<file path="config.mk">
export PLATFORM = ihp-sg13g2
export DESIGN_NAME = cordic_sched
export DESIGN_NICKNAME = d
export VERILOG_FILES = /design/src/rtl/cordic_sched.sv
export SDC_FILE = /design/constraint.sdc
export NUM_CORES = 1
export LEC_CHECK = 0
export ABC_AREA = 1
export BUFFER_PORTS_ARGS = -buffer_cell sg13g2_buf_4
export CAP_MARGIN = 20
export CORE_ASPECT_RATIO = 0.9
export CORE_UTILIZATION = 52
export CTS_BUF_LIST = sg13g2_buf_8
export CTS_CLUSTER_DIAMETER = 120
export DETAILED_ROUTE_END_ITERATION = 10
export HOLD_SLACK_MARGIN = 0.08
export PLACE_DENSITY = 0.94
export RECOVER_POWER = 25
export REMOVE_ABC_BUFFERS = 1
export SETUP_SLACK_MARGIN = 0.02
export SLEW_MARGIN = 20
export SYNTH_ARGS = -nofsm -noshare
export SYNTH_HDL_FRONTEND = slang
export SYNTH_SLANG_ARGS = --single-unit
</file>
<file path="constraint.sdc">
create_clock -name clk -period 2.15 [get_ports clk]
set_input_delay 0.1075 -clock clk [delete_from_list [all_inputs] [get_ports clk]]
set_output_delay 0.1075 -clock clk [all_outputs]
set_load 0.005 [all_outputs]
</file>
<file path="src/rtl/cordic_sched.sv">
// Round-robin scheduler sharing one pipelined CORDIC core among N_REQ requesters.
// Define CORDIC_SCHED_PRIO0_EN to give port 0 absolute priority over the rotation.
module cordic_sched #(
  parameter int unsigned N_REQ = 4,
  parameter int unsigned W_NIO = 16,
  parameter int unsigned LAT   = 21
) (
  input  logic                       clk,
  input  logic                       rst,
  input  logic [N_REQ-1:0]           req_vld,
  output logic [N_REQ-1:0]           req_rdy,
  input  logic [N_REQ*W_NIO-1:0]     req_x,
  input  logic [N_REQ*W_NIO-1:0]     req_y,
  input  logic [N_REQ*W_NIO-1:0]     req_z,
  output logic [W_NIO-1:0]           core_x,
  output logic [W_NIO-1:0]           core_y,
  output logic [W_NIO-1:0]           core_z,
  input  logic [W_NIO-1:0]           core_rx,
  input  logic [W_NIO-1:0]           core_ry,
  input  logic [W_NIO-1:0]           core_rz,
  output logic [N_REQ-1:0]           rsp_vld,
  output logic [W_NIO-1:0]           rsp_x,
  output logic [W_NIO-1:0]           rsp_y,
  output logic [W_NIO-1:0]           rsp_z,
  output logic [$clog2(LAT+2)-1:0]   inflight,
  output logic                       busy
);

  localparam int unsigned PW = (N_REQ > 1) ? $clog2(N_REQ) : 1;

  logic [PW-1:0]    ptr;
  logic [PW-1:0]    cand;
  logic [PW-1:0]    gnt_idx;
  logic             acc;
  logic             ptr_adv;
  logic             strobe;
  logic [W_NIO-1:0] sel_x, sel_y, sel_z;
  logic [LAT:0]     tag_vld;
  logic [PW-1:0]    tag_idx [LAT+1];

  // Round-robin search starting at ptr; reset suppresses every grant.
  always_comb begin
    gnt_idx = '0;
    acc     = 1'b0;
    cand    = '0;
    for (int unsigned i = 0; i < N_REQ; i++) begin
      cand = PW'((32'(ptr) + i) % N_REQ);
      if (!acc && req_vld[cand]) begin
        acc     = 1'b1;
        gnt_idx = cand;
      end
    end
`ifdef CORDIC_SCHED_PRIO0_EN
    if (req_vld[0]) begin
      acc     = 1'b1;
      gnt_idx = '0;
    end
`endif
    if (rst) acc = 1'b0;
  end

`ifdef CORDIC_SCHED_PRIO0_EN
  assign ptr_adv = acc && !req_vld[0];
`else
  assign ptr_adv = acc;
`endif

  always_comb begin
    req_rdy = '0;
    if (acc) req_rdy[gnt_idx] = 1'b1;
  end

  always_comb begin
    sel_x = '0;
    sel_y = '0;
    sel_z = '0;
    for (int unsigned k = 0; k < N_REQ; k++) begin
      if (gnt_idx == PW'(k)) begin
        sel_x = req_x[k*W_NIO +: W_NIO];
        sel_y = req_y[k*W_NIO +: W_NIO];
        sel_z = req_z[k*W_NIO +: W_NIO];
      end
    end
  end

  assign strobe = tag_vld[LAT];

  // Control state: pointer, operand register, tag valid chain, occupancy.
  always_ff @(posedge clk) begin
    if (rst) begin
      ptr      <= '0;
      core_x   <= '0;
      core_y   <= '0;
      core_z   <= '0;
      tag_vld  <= '0;
      inflight <= '0;
    end else begin
      tag_vld <= {tag_vld[LAT-1:0], acc};
      if (acc) begin
        core_x <= sel_x;
        core_y <= sel_y;
        core_z <= sel_z;
      end
      if (ptr_adv) ptr <= (gnt_idx == PW'(N_REQ-1)) ? '0 : gnt_idx + 1'b1;
      case ({acc, strobe})
        2'b10:   inflight <= inflight + 1'b1;
        2'b01:   inflight <= inflight - 1'b1;
        default: inflight <= inflight;
      endcase
    end
  end

  // Port indices ride alongside the valid chain; they need no reset.
  always_ff @(posedge clk) begin
    tag_idx[0] <= gnt_idx;
    for (int unsigned i = 1; i <= LAT; i++) tag_idx[i] <= tag_idx[i-1];
  end

  always_comb begin
    rsp_vld = '0;
    if (strobe && !rst) rsp_vld[tag_idx[LAT]] = 1'b1;
  end

  assign rsp_x = core_rx;
  assign rsp_y = core_ry;
  assign rsp_z = core_rz;
  assign busy  = (inflight != '0);

endmodule

</file>
* Word-level counts from Yosys, hierarchy flattened
Memory sizes are Yosys's and may differ from the RTL's. Index checks and enable logic that the tools add are counted. W data, S select, Z words.
Storage, ports and cells: output and inout bits 110, word-level logic and storage cells 76, RAM bits 44, bits of input ports 246, bits in registers 77, memories kept 1
Memories:
- tag_idx | words 22, bits a word 2, read ports 22, clocked after memory_dff 0, wr ports 22, RTL line 39 | logic [PW-1:0] tag_idx [LAT+1];
Cells by class: reduce and logical (&&, ||, !) cells 13, mux-type cells 37, magnitude comparators 8, equal/unequal tests 5, add/sub/neg operators 6
Operator list (count):
- $mux W16 | 12
- $lt A2 B3 Y1 const B | 6
- $mux W1 | 11
- $mux W2 | 5
- $pmux W5 S2 | 1
- $bmux W1 S2 | 4
- $mux W4 | 2
- $eq A2 B2 Y1 const B | 3
- $logic_and A1 B1 Y1 | 6
- $add A5 B1 Y5 const B | 1
- $reduce_bool A5 Y1 | 1
- $sub A5 B1 Y5 const B | 1
- $add A2 B1 Y2 const B | 2
- $add A2 B2 Y2 const B | 2
- $demux W1 S2 | 2
- $eq A2 B1 Y1 const B | 2
- $ge A2 B1 Y1 const B | 2
- $logic_not A1 Y1 | 4
- $logic_not A2 Y1 | 1
- $reduce_bool A2 Y1 | 1

* Longest topological paths before layout
Gate-level depths: netlist of the first run.
depth in word-level cells 17, depth in mapped cells 18, gate-level depth less buffers 16

* Least setup slack after synthesis of the first run
OpenSTA, ideal clock, no wires.
path type register -> register, start reg ptr[0], end reg core_x[5], path buffers 3, required time 2.029 ns, data arrival time 1.252 ns, clock period less this slack 1.373 ns, slack 0.777 ns, cell stages (with the launch flop) 18, setup time 0.121 ns, cells stage by stage dfrbpq_1 > buf_8 > inv_4 > nand2_2 > nand2_2 > nand2_1 > nand2_2 > inv_2 > nand2b_2 > o21ai_1 > nand2_1 > nand2b_2 > nor2_2 > buf_8 > buf_16 > a21oi_1 > nor2b_1 > nor2_2
On the way: longest elaborated chain between the ends 17, elaborated cells between the ends (all ways) 34, classes of those cells 3 x add/sub; 3 x eq/ne; 21 x mux; 7 x reduce/logical
Ends and longest elaborated chain:
- from (decl) | RTL line 31 | logic [PW-1:0] ptr;
- from (signal assigned) | RTL line 104 | if (ptr_adv) ptr <= (gnt_idx == PW'(N_REQ-1)) ? '0 : gnt_idx + 1'b1;
- branches (longest 11 deep; another with $add A2 B1 Y2)
- $mux W2 * | RTL line 48 | if (!acc && req_vld[cand]) begin
- net gnt_idx[1] | RTL line 33 | logic [PW-1:0] gnt_idx;
- $logic_not A2 Y1 | RTL line 78 | if (gnt_idx == PW'(k)) begin
- $mux W16 (3 in series) | RTL line 78
- $mux W16 * | RTL line 78
- to (signal assigned) | RTL line 100 | core_x <= sel_x;
- to (decl) | RTL line 15 | output logic [W_NIO-1:0] core_x,
Mark *: on every way through the listed nets, which the timed path passes. The select of a mux whose other input is x is not followed. A chain may end at the register's enable or synchronous reset.

* Worst setup path in the final report of the first run
start reg ptr[0], end reg core_z[4]
On the way: longest elaborated chain between the ends 17, elaborated cells between the ends (all ways) 34, classes of those cells 3 x add/sub; 3 x eq/ne; 21 x mux; 7 x reduce/logical
Ends and longest elaborated chain:
- branches (longest 11 deep; another with $add A2 B1 Y2)
- $mux W2 * | RTL line 48
- net gnt_idx[1] | RTL line 33
- $logic_not A2 Y1 | RTL line 78
- $mux W16 (3 in series) | RTL line 78
- $mux W16 * | RTL line 78
- to (signal assigned) | RTL line 102 | core_z <= sel_z;
- to (decl) | RTL line 17 | output logic [W_NIO-1:0] core_z,
Marks and branches as above.

==> results of run 1 <==
## layer usage
| metal | GRT usage | routed length (um) |
|---|---|---|
| Metal2 | 0.2723 | 14730 |
| Metal3 | 0.2141 | 14790 |
| Metal4 | 0.001465 | 973 |
| Metal5 | 0.02427 | 1650 |
## state kept, by name, indices dropped and copies added, names as in the netlist
| name | count |
|---|---|
| tag_vld | 22 |
| inflight | 5 |
| core_z | 16 |
| tag_idx | 44 |
| ptr | 2 |
| core_x | 16 |
| core_y | 16 |
## layout make-up
class,count,area (sq um)
clock inverters,7,38.10
repair buffers,325,4344
inverters,19,112.5
clock buffers,49,1156
fillers,851,4347
tie cells,121,878.2
flip-flops and latches,121,5928
multi-input cells,497,4295
## Yosys cell counts (12+ instances only)
| cell | count | area, sq um |
|---|---|---|
| nor2_1 | 41 | 297.6 |
| nand2_2 | 16 | 174.2 |
| nand3_1 | 52 | 471.7 |
| buf_1 | 65 | 471.7 |
| nor2b_1 | 71 | 644.1 |
| nand2_1 | 163 | 1183 |
| buf_8 | 12 | 283.0 |
| o21ai_1 | 52 | 471.7 |
| dfrbpq_1 | 121 | 5928 |
| inv_1 | 16 | 87.09 |
| nor2_2 | 25 | 272.2 |
| a21oi_1 | 49 | 444.5 |
## path summary, 6_finish.rpt
kind                               from                 endpoint  slack, ns  depth (start not counted)
setup reg to reg    ptr[0]$_SDFFE_PP0P_   core_z[4]$_SDFFE_PP0P_       0.29                         16
hold / removal                req_x[46]  core_x[14]$_SDFFE_PP0P_       0.10                          5
setup / recovery    ptr[0]$_SDFFE_PP0P_   core_z[4]$_SDFFE_PP0P_       0.29                         16
hold reg to reg   tag_idx[2][7]$_DFF_P_    tag_idx[2][9]$_DFF_P_       0.19                          0
## power groups by stage
stage	sequential (uW)	combinational [uW]	clock, uW
global route	4370	3930	2580
global placement	4310	3440	0
CTS	4320	3540	2460
floorplan	4270	1780	0
finish	4310	3540	2420
detailed placement	4340	3510	0
## logic make-up (layout without fill, tap and decap cells)
kind of cell / Yosys count / after routing
AOI/OAI and AO/OA: 109 / 109
and+or+nand+nor: 384 / 384
xor gates and xnor gates: 4 / 4
other: 1 / 121
DFF: 121 / 121
buffers and inverters: 109 / 400
## worst max-delay path: cells and delay by family (launching register included)
kind / cells / cell delay, ns
compound gates: 1 / 0.09
buf+inv: 4 / 0.54
flops: 1 / 0.18
simple gates: 11 / 0.91
## stage by stage
stage / cells / power (uW) / setup TNS [ns] / setup slack [ns] / hold slack (ns)
3_5_place_dp: 1081 / 7848 / 0 / 0.2689 / 0.1842
3_3_place_gp: 1081 / 7750 / 0 / 0.3437 / 0.1838
5_1_grt: 1139 / 10870 / 0 / 0.08342 / 0.08241
4_1_cts: 1137 / 10320 / 0 / 0.2407 / 0.08132
6_report: 1139 / 10270 / 0 / 0.2926 / 0.1012
2_1_floorplan: 758 / 6054 / -0.07844 / -0.07844 / 0.1602
## what timing repair did
action / 4_1_cts / 5_1_grt
hold buffers: 0 / 2
endpoints found under the setup margin: 0 / 1
resized for setup: 0 / 1
hold endpoints to repair: 0 / 2
## cell usage in the layout, fill, tap and decap left out
cell type,count
a21oi_1,49
a21oi_2,7
a22oi_1,1
and2_1,1
buf_1,48
buf_2,12
buf_4,259
buf_8,53
dfrbpq_1,121
dlygate4sd3_1,2
inv_1,23
inv_2,2
inv_4,1
nand2_1,163
nand2_2,16
nand2b_1,2
nand2b_2,2
nand3_1,52
nand4_1,1
nor2_1,41
nor2_2,25
nor2b_1,71
nor3_1,6
nor4_1,4
o21ai_1,52
tiehi,121
xnor2_1,3
xor2_1,1
==> flow_metrics.env, run 1 <==
export IMPL_io_buffers=259
export IMPL_max_slew_margin=0.9050
export IMPL_via_count=5830
export IMPL_cts_sinks=121
export IMPL_crit_chain="buf_2 > inv_4 > nand2_1 > nand2_2 > nor2_2 > nand2b_2 > o21ai_1 > nand2_1 > nand2b_2 > nor2_2 > buf_2 > buf_1 > nand2_1 > nand3_1 > nor2b_1 > nor2_1"
export IMPL_die_area_sq_um=33310
export IMPL_place_area_sq_um=15520
export IMPL_synth_area_per_cell_sq_um=15.53
export IMPL_clk_latency_ns=0.29
export IMPL_max_clock_path_buffers=3
export IMPL_cts_tree="done"
export IMPL_period_needed_ns=1.857
export IMPL_numCtsBuffers=49
export IMPL_power_frac_seq=0.420
export IMPL_report_final_slew_viol_count=0
export IMPL_postCtsSetupRepairBufs=0
export IMPL_hold_violations=0
export IMPL_crit_required_ns=2.31
export IMPL_htreeDepth=5
export IMPL_ys_types=28
export IMPL_muxShareOfSynthArea=0
export IMPL_synth_area_sq_um=11310
export IMPL_die_y_um=174.9
export IMPL_track_usage=0.1274
export IMPL_rsz0062_at_grt="false"
export IMPL_avgViaCountPerCell=5.119
export IMPL_start_util=0.5360
export IMPL_core_area_sq_um=21100
export IMPL_ir_worst_vdd_mv=7.734
export IMPL_synth_xor_area_frac=0.005134
export IMPL_crit_fanout=8
export IMPL_ys_warnings_count=2
export IMPL_rows=36
export IMPL_pwr_share_comb=0.345
export IMPL_antenna_cells=0
export IMPL_dpl_hpwl_um=26970
export IMPL_fanout_violations=1
export IMPL_synthSimpleGateAreaFrac=0.2837
export IMPL_p_sw_uw=2920
export IMPL_p_sw_frac=0.2842
export IMPL_post_route_drc_count=0
export IMPL_gp_congestion=0.5958
export IMPL_path_common_cell="nand2_1"
export IMPL_final_nets=1380
export IMPL_stdcell_area_sq_um=16750
export IMPL_status="complete, but fails checks"
export IMPL_hold_class="input pin to register"
export IMPL_grt_max_degree=17
export IMPL_p_int_uw=7353
export IMPL_drv_cap=0
export IMPL_drtIter0Drc=324
export IMPL_clock_skew_ns=0.005588
export IMPL_max_stage_delay_ns=0.18
export IMPL_p_leak_uw=0.4284
export IMPL_synth_compound_area_frac=0.09096
export IMPL_clock_fmax_mhz=538.4
export IMPL_violations="max-fanout violations"
export IMPL_overflow=0
export IMPL_io_pin_count=356
export IMPL_n_tap_cell=0
export IMPL_firstDrtPassIters=4
export IMPL_fp_dieW_um=190.5
export IMPL_worst_slew_pin_slew_ns=0.2383
export IMPL_crit_slowest_cell="dfrbpq_1"
export IMPL_setup_violations=0
export IMPL_antenna_found_initial=0
export IMPL_crit_type="register to register"
export IMPL_seq_area_frac_synth=0.5241
export IMPL_cts_root_buf="buf_8"
export IMPL_clk_pin_slew_ns=0.02
export IMPL_clockPowerShare=0.236
export IMPL_worstPathArrival_ns=2.02
export IMPL_min_period_over_period=0.8639
export IMPL_postLayoutCoreUtil=0.7939
export IMPL_routed_wirelength_um=32150
export IMPL_syn_to_final_growth_pct=48.11
export IMPL_grt_pass1_wl_um=46260
export IMPL_grt_pass1_vias=6128
export IMPL_postSynthCellCount=728
export IMPL_ant_nets=0
export IMPL_ys_flop_type="dfrbpq_1"
export IMPL_synth_comb_area_leader="simple AND/OR/NAND/NOR gates"
export IMPL_synth_seq_cells=121
export IMPL_start_kind="register"
export IMPL_avgRoutedWirePerCell_um=28.22
export IMPL_layout_drive_gt1_share=0.3310
export IMPL_cp_end_kind="register"
export IMPL_p_per_area_nw_per_um2=613.3
Note: power is estimated with default switching activity, not from simulation.
==> inputs of run 2 (changes only) <==
==> constraint.sdc (replaced) <==
create_clock -name clk -period 2.15 [get_ports clk]
set_input_delay 0.43 -clock clk [delete_from_list [all_inputs] [get_ports clk]]
set_output_delay 0.43 -clock clk [all_outputs]
set_load 0.005 [all_outputs]
==> run 2 against run 1 <==
Effect of this change: the run still ends with max-fanout violations unresolved; sequential power is essentially flat; final area shrank 0.14%; non-clock buffer count shrank 2; routed wire length grew 3.6%; die area is the same; count of clock-buffer cells in the layout is the same; highest routed layer unchanged.
==> flow_metrics.env, run 2 (same netlist as run 1, synthesis figures left out) <==
export IMPL_drv_cap=0
export IMPL_crit_slowest_cell="dfrbpq_1"
export IMPL_p_sw_uw=2991
export IMPL_antenna_found_initial=0
export IMPL_hold_depth=0
export IMPL_cts_tree="done"
export IMPL_clk_latency_ns=0.30
export IMPL_worstPathArrival_ns=1.55
export IMPL_ant_nets=0
export IMPL_clk_pin_slew_ns=0.02
export IMPL_report_final_slew_viol_count=0
export IMPL_overflow=0
export IMPL_start_util=0.5360
export IMPL_cts_root_buf="buf_8"
export IMPL_mostFrequentLayoutCell="buf_4"
export IMPL_grt_pass1_wl_um=48200
export IMPL_crit_type="register to output port"
export IMPL_reg_top3="tag_idx x44, tag_vld x22"
export IMPL_layout_cells_non_filler=1137
export IMPL_fanout_violations=1
export IMPL_placed_cells=1081
export IMPL_reg2reg_to="core_z[4]$_SDFFE_PP0P_"
export IMPL_crit_buf_inv=2
export IMPL_max_slew_margin=0.9146
export IMPL_die_area_sq_um=33310
export IMPL_postCtsSetupRepairBufs=0
export IMPL_rows=36
export IMPL_start_kind="register"
export IMPL_avgRoutedWirePerCell_um=29.30
export IMPL_r2r_cells=16
export IMPL_grt_max_degree=17
export IMPL_avgViaCountPerCell=5.180
export IMPL_track_usage=0.1334
export IMPL_pwr_share_comb=0.347
export IMPL_reg2reg_from="ptr[0]$_SDFFE_PP0P_"
export IMPL_status="complete, but fails checks"
export IMPL_final_nets=1378
export IMPL_hold_violations=0
export IMPL_hold_class="register to register"
export IMPL_n_tap_cell=0
export IMPL_min_delay_start="tag_idx[0][8]$_DFF_P_"
export IMPL_critPathTopFamily="simple AND/OR/NAND/NOR gates"
export IMPL_crit_chain="inv_4 > nand2_1 > nand2_2 > nor2_2 > nand2b_2 > o21ai_1 > nand2_1 > nand2b_2 > nor3_1 > buf_4"
export IMPL_io_pin_count=356
export IMPL_p_leak_uw=0.4306
export IMPL_routed_wl_metal4_um=942
export IMPL_cts_hold_buf=0
export IMPL_crit_required_ns=1.72
export IMPL_ir_worst_vdd_mv=6.509
export IMPL_regMostFlops="tag_idx"
export IMPL_routed_wirelength_um=33310
export IMPL_fin_ws_ns=0.1705
export IMPL_p_per_area_nw_per_um2=620.5
export IMPL_period_needed_ns=1.979
export IMPL_rrSetupSlack_ns=0.31
export IMPL_rsz0062_at_grt="false"
export IMPL_firstDrtPassIters=5
export IMPL_crit_fanout=8
export IMPL_clockPowerShare=0.236
export IMPL_largest_register_ffs=44
export IMPL_io_buffers=259
export IMPL_p_int_uw=7388
export IMPL_htreeDepth=5
export IMPL_clock_skew_ns=0.006362
export IMPL_metal2Wirelength_um=15650
export IMPL_drtIter0Drc=334
export IMPL_gp_congestion=0.6049
export IMPL_p_sw_frac=0.2881
export IMPL_min_period_over_period=0.9207
export IMPL_layout_drive_gt1_share=0.3263
export IMPL_cts_resized=0
export IMPL_clock_fmax_mhz=505.2
export IMPL_fp_dieW_um=190.5
export IMPL_worstHoldEndpoint="tag_idx[0][10]$_DFF_P_"
export IMPL_antenna_cells=0
export IMPL_via_count=5890
export IMPL_place_ws_ns=0.2025
export IMPL_cp_end_kind="output port"
export IMPL_worst_slew_pin_slew_ns=0.2141
export IMPL_power_frac_seq=0.417
export IMPL_cts_sinks=121
export IMPL_numCtsBuffers=49
export IMPL_core_area_sq_um=21100
export IMPL_grt_pass1_vias=6228
export IMPL_dpl_hpwl_um=27420
export IMPL_syn_to_final_growth_pct=47.91
export IMPL_max_stage_delay_ns=0.29
export IMPL_setup_violations=0
export IMPL_max_clock_path_buffers=3
export IMPL_die_y_um=174.9
export IMPL_dr_wl_metal3_um=14920
export IMPL_violations="max-fanout violations"
export IMPL_final_cell_mix="260 x buf_4, 163 x nand2_1, 121 x dfrbpq_1, 121 x tiehi, 71 x nor2b_1"
export IMPL_post_route_drc_count=0
==> run 2: power by group through the flow <==
stage / registers [uW] / clock network (uW) / logic [uW]
6_report: 4330 / 2450 / 3610
5_1_grt: 4380 / 2590 / 3960
4_1_cts: 4340 / 2460 / 3590
3_5_place_dp: 4350 / 0 / 3540
3_3_place_gp: 4330 / 0 / 3450
2_1_floorplan: 4270 / 0 / 1780
==> run 2: per-layer routing <==
| metal | GRT usage | vias up | part of all wire |
|---|---|---|---|
| Metal5 | 0.02649 | - | 0.054 |
| Metal4 | 0.003997 | 22 | 0.028 |
| Metal3 | 0.2097 | 152 | 0.45 |
| Metal2 | 0.2998 | 2629 | 0.47 |
| Metal1 | - | 3087 | - |
==> run 2: metrics by stage <==
| stage | hold WS (ns) | power (uW) | utilization | area (sq um) | setup TNS [ns] |
|---|---|---|---|---|---|
| after floorplan | 0.1836 | 6054 | - | 11210 | -1.410 |
| after CTS | 0.1844 | 10390 | 0.7932 | 16730 | 0 |
| after global placement | 0.1839 | 7775 | 0.7366 | 15540 | 0 |
| after global routing | 0.1867 | 10930 | 0.7928 | 16730 | 0 |
| after detailed placement | 0.1842 | 7890 | 0.7366 | 15540 | 0 |
| final | 0.1851 | 10380 | 0.7928 | 16730 | 0 |
==> run 2: how the worst max path moves through the flow <==
stage / start / to / slack, ns / cells past startpoint
floorplan: rst / inflight[4]$_SDFFE_PP0P_ / -0.25 / 11
global placement: req_vld[0] / core_z[2]$_SDFFE_PP0P_ / 0.27 / 16
detailed placement: req_vld[2] / core_y[0]$_SDFFE_PP0P_ / 0.20 / 16
CTS: ptr[0]$_SDFFE_PP0P_ / req_rdy[1] / 0.17 / 10
global route: ptr[0]$_SDFFE_PP0P_ / req_rdy[1] / 0.03 / 10
finish: ptr[0]$_SDFFE_PP0P_ / req_rdy[1] / 0.17 / 10
==> run 2: final cells by class <==
class | count | area [sq um]
multi-input combinational | 497 | 4295
clock inverter | 7 | 38.10
timing repair buffer | 323 | 4320
clock buffer | 49 | 1156
inverter | 19 | 112.5
fill | 842 | 4371
sequential | 121 | 5928
tie | 121 | 878.2
==> inputs of run 3 (changes only) <==
--- a/config.mk
+++ b/config.mk
@@ -7,11 +7,9 @@
 export LEC_CHECK = 0
 export ABC_AREA = 1
 export BUFFER_PORTS_ARGS = -buffer_cell sg13g2_buf_4
-export CAP_MARGIN = 20
-export CORE_ASPECT_RATIO = 0.9
 export CORE_UTILIZATION = 52
 export CTS_BUF_LIST = sg13g2_buf_8
-export CTS_CLUSTER_DIAMETER = 120
+export CTS_CLUSTER_DIAMETER = 200
 export DETAILED_ROUTE_END_ITERATION = 10
 export HOLD_SLACK_MARGIN = 0.08
 export PLACE_DENSITY = 0.94
==> run 3 against run 2 <==
Effect of this change: the run still ends with max-fanout violations unresolved; final area fell by 0.16%; clock skew fell by 0.0012 ns; maximum frequency rose by 3.5%; first-iteration DRC count fell by 0.60%; clock power barely moved; global-route usage rose by 0.40 points; total power fell by 1.3%; via count rose by 1.1%; sequential power barely moved; critical path depth did not move; largest power group unchanged.
==> flow_metrics.env, run 3 (same netlist as run 1, synthesis figures left out) <==
export IMPL_avgViaCountPerCell=5.230
export IMPL_cts_root_buf="buf_8"
export IMPL_fanout_violations=1
export IMPL_hold_depth=0
export IMPL_reg2reg_from="ptr[0]$_SDFFE_PP0P_"
export IMPL_io_pin_count=356
export IMPL_clock_fmax_mhz=522.8
export IMPL_rsz0062_at_grt="false"
export IMPL_grt_pass1_vias=6171
export IMPL_hold_violations=0
export IMPL_dpl_hpwl_um=28570
export IMPL_ir_worst_vdd_mv=9.869
export IMPL_holdWs_ns=0.1892
export IMPL_numCtsBuffers=49
export IMPL_crit_fanout=8
export IMPL_largest_register_ffs=44
export IMPL_max_slew_margin=0.9234
export IMPL_regMostFlops="tag_idx"
export IMPL_cts_hold_buf=0
export IMPL_start_util=0.5360
export IMPL_crit_type="register to output port"
export IMPL_final_nets=1380
export IMPL_track_usage=0.1374
export IMPL_violations="max-fanout violations"
export IMPL_reg2reg_to="core_y[6]$_SDFFE_PP0P_"
export IMPL_grt_pass1_wl_um=49270
export IMPL_overflow=0
export IMPL_io_buffers=259
export IMPL_setup_violations=0
export IMPL_post_route_drc_count=0
export IMPL_metal2Wirelength_um=16000
export IMPL_min_delay_start="tag_idx[0][13]$_DFF_P_"
export IMPL_antenna_found_initial=0
export IMPL_reg_top3="tag_idx x44, tag_vld x22"
export IMPL_critPathTopFamily="simple AND/OR/NAND/NOR gates"
export IMPL_worstPathArrival_ns=1.48
export IMPL_fp_dieW_um=182.5
export IMPL_routed_wl_metal4_um=1449
export IMPL_crit_slowest_cell="dfrbpq_2"
export IMPL_hold_class="register to register"
export IMPL_final_cell_mix="259 x buf_4, 163 x nand2_1, 121 x tiehi, 120 x dfrbpq_1, 71 x nor2b_1"
export IMPL_worst_slew_pin_slew_ns=0.1920
export IMPL_worstHoldEndpoint="tag_idx[0][15]$_DFF_P_"
export IMPL_r2r_cells=15
export IMPL_firstDrtPassIters=5
export IMPL_syn_to_final_growth_pct=47.67
export IMPL_p_leak_uw=0.4291
export IMPL_htreeDepth=5
export IMPL_fin_ws_ns=0.2374
export IMPL_place_ws_ns=0.2392
export IMPL_start_kind="register"
export IMPL_drv_cap=0
export IMPL_die_y_um=182.5
export IMPL_max_clock_path_buffers=3
export IMPL_crit_required_ns=1.72
export IMPL_crit_chain="inv_4 > nand2_1 > nand2_2 > nor2_2 > nand2b_2 > nand3_1 > nand2_2 > nand2_1 > nor2_1 > buf_4"
export IMPL_finalPower_uw=10250
export IMPL_fillers=876
export IMPL_report_final_slew_viol_count=0
export IMPL_grt_max_degree=17
export IMPL_rrSetupSlack_ns=0.44
export IMPL_clock_skew_ns=0.005135
export IMPL_dr_wl_metal3_um=15530
export IMPL_p_per_area_nw_per_um2=613.5
export IMPL_gp_congestion=0.6000
export IMPL_antenna_cells=0
export IMPL_status="complete, but fails checks"
export IMPL_period_needed_ns=1.913
export IMPL_mostFrequentLayoutCell="buf_4"
export IMPL_cts_tree="done"
export IMPL_multiInputGateArea_sq_um=4302
export IMPL_core_area_sq_um=21100
export IMPL_crit_start="ptr[0]$_SDFFE_PP0P_"
export IMPL_n_tap_cell=0
export IMPL_via_count=5957
export IMPL_die_area_sq_um=33300
export IMPL_seq_area_sq_um=5929
export IMPL_cts_resized=0
export IMPL_finalSetupTns_ns=0
export IMPL_layout_drive_gt1_share=0.3266
export IMPL_clk_latency_ns=0.29
export IMPL_min_period_over_period=0.8896
export IMPL_cp_end_kind="output port"
export IMPL_postLayoutCoreUtil=0.7915
export IMPL_clk_pin_slew_ns=0.02
export IMPL_crit_buf_inv=2
export IMPL_ant_nets=0
export IMPL_drtIter0Drc=332
export IMPL_avgRoutedWirePerCell_um=29.70
export IMPL_postCtsSetupRepairBufs=0
export IMPL_rows=38
export IMPL_max_stage_delay_ns=0.24
export IMPL_cts_sinks=121
export IMPL_routed_wirelength_um=33830
run 3: where the power goes:
part           switching (uW)  internal [uW]
Combinational            1930           1530
Clock                     774           1670
Sequential                235           4100
run 3: area by class of cell:
type / count / share of cell area
clock buffers: 49 / 0.06921
clock inverters: 7 / 0.002282
inverters: 19 / 0.006736
multi-input cells: 497 / 0.2576
flip-flops and latches: 121 / 0.3551
tie cells: 121 / 0.05259
repair buffers: 325 / 0.2565
run 3: through the flow:
step                      cell area, sq um  instances
after floorplan                      11210        758
after global placement               15500       1083
after detailed placement             15500       1083
after CTS                            16700       1139
after global routing                 16700       1139
final                                16700       1139
run 3: worst max path at each step:
stage                                to  slack [ns]  cells past startpoint
3_5_place_dp     core_y[1]$_SDFFE_PP0P_        0.24                     16
3_3_place_gp     core_y[1]$_SDFFE_PP0P_        0.28                     16
6_report                     req_rdy[2]        0.24                     10
2_1_floorplan  inflight[4]$_SDFFE_PP0P_       -0.25                     11
4_1_cts                      req_rdy[1]        0.13                     10
5_1_grt                      req_rdy[2]        0.07                     10
run 3: per-layer routing:
metal / up-vias / global-route usage / part of all wire
Metal5: - / 0.01245 / 0.025
Metal4: 10 / 0.001081 / 0.043
Metal3: 196 / 0.2196 / 0.46
Metal2: 2657 / 0.3265 / 0.47
Metal1: 3094 / - / -
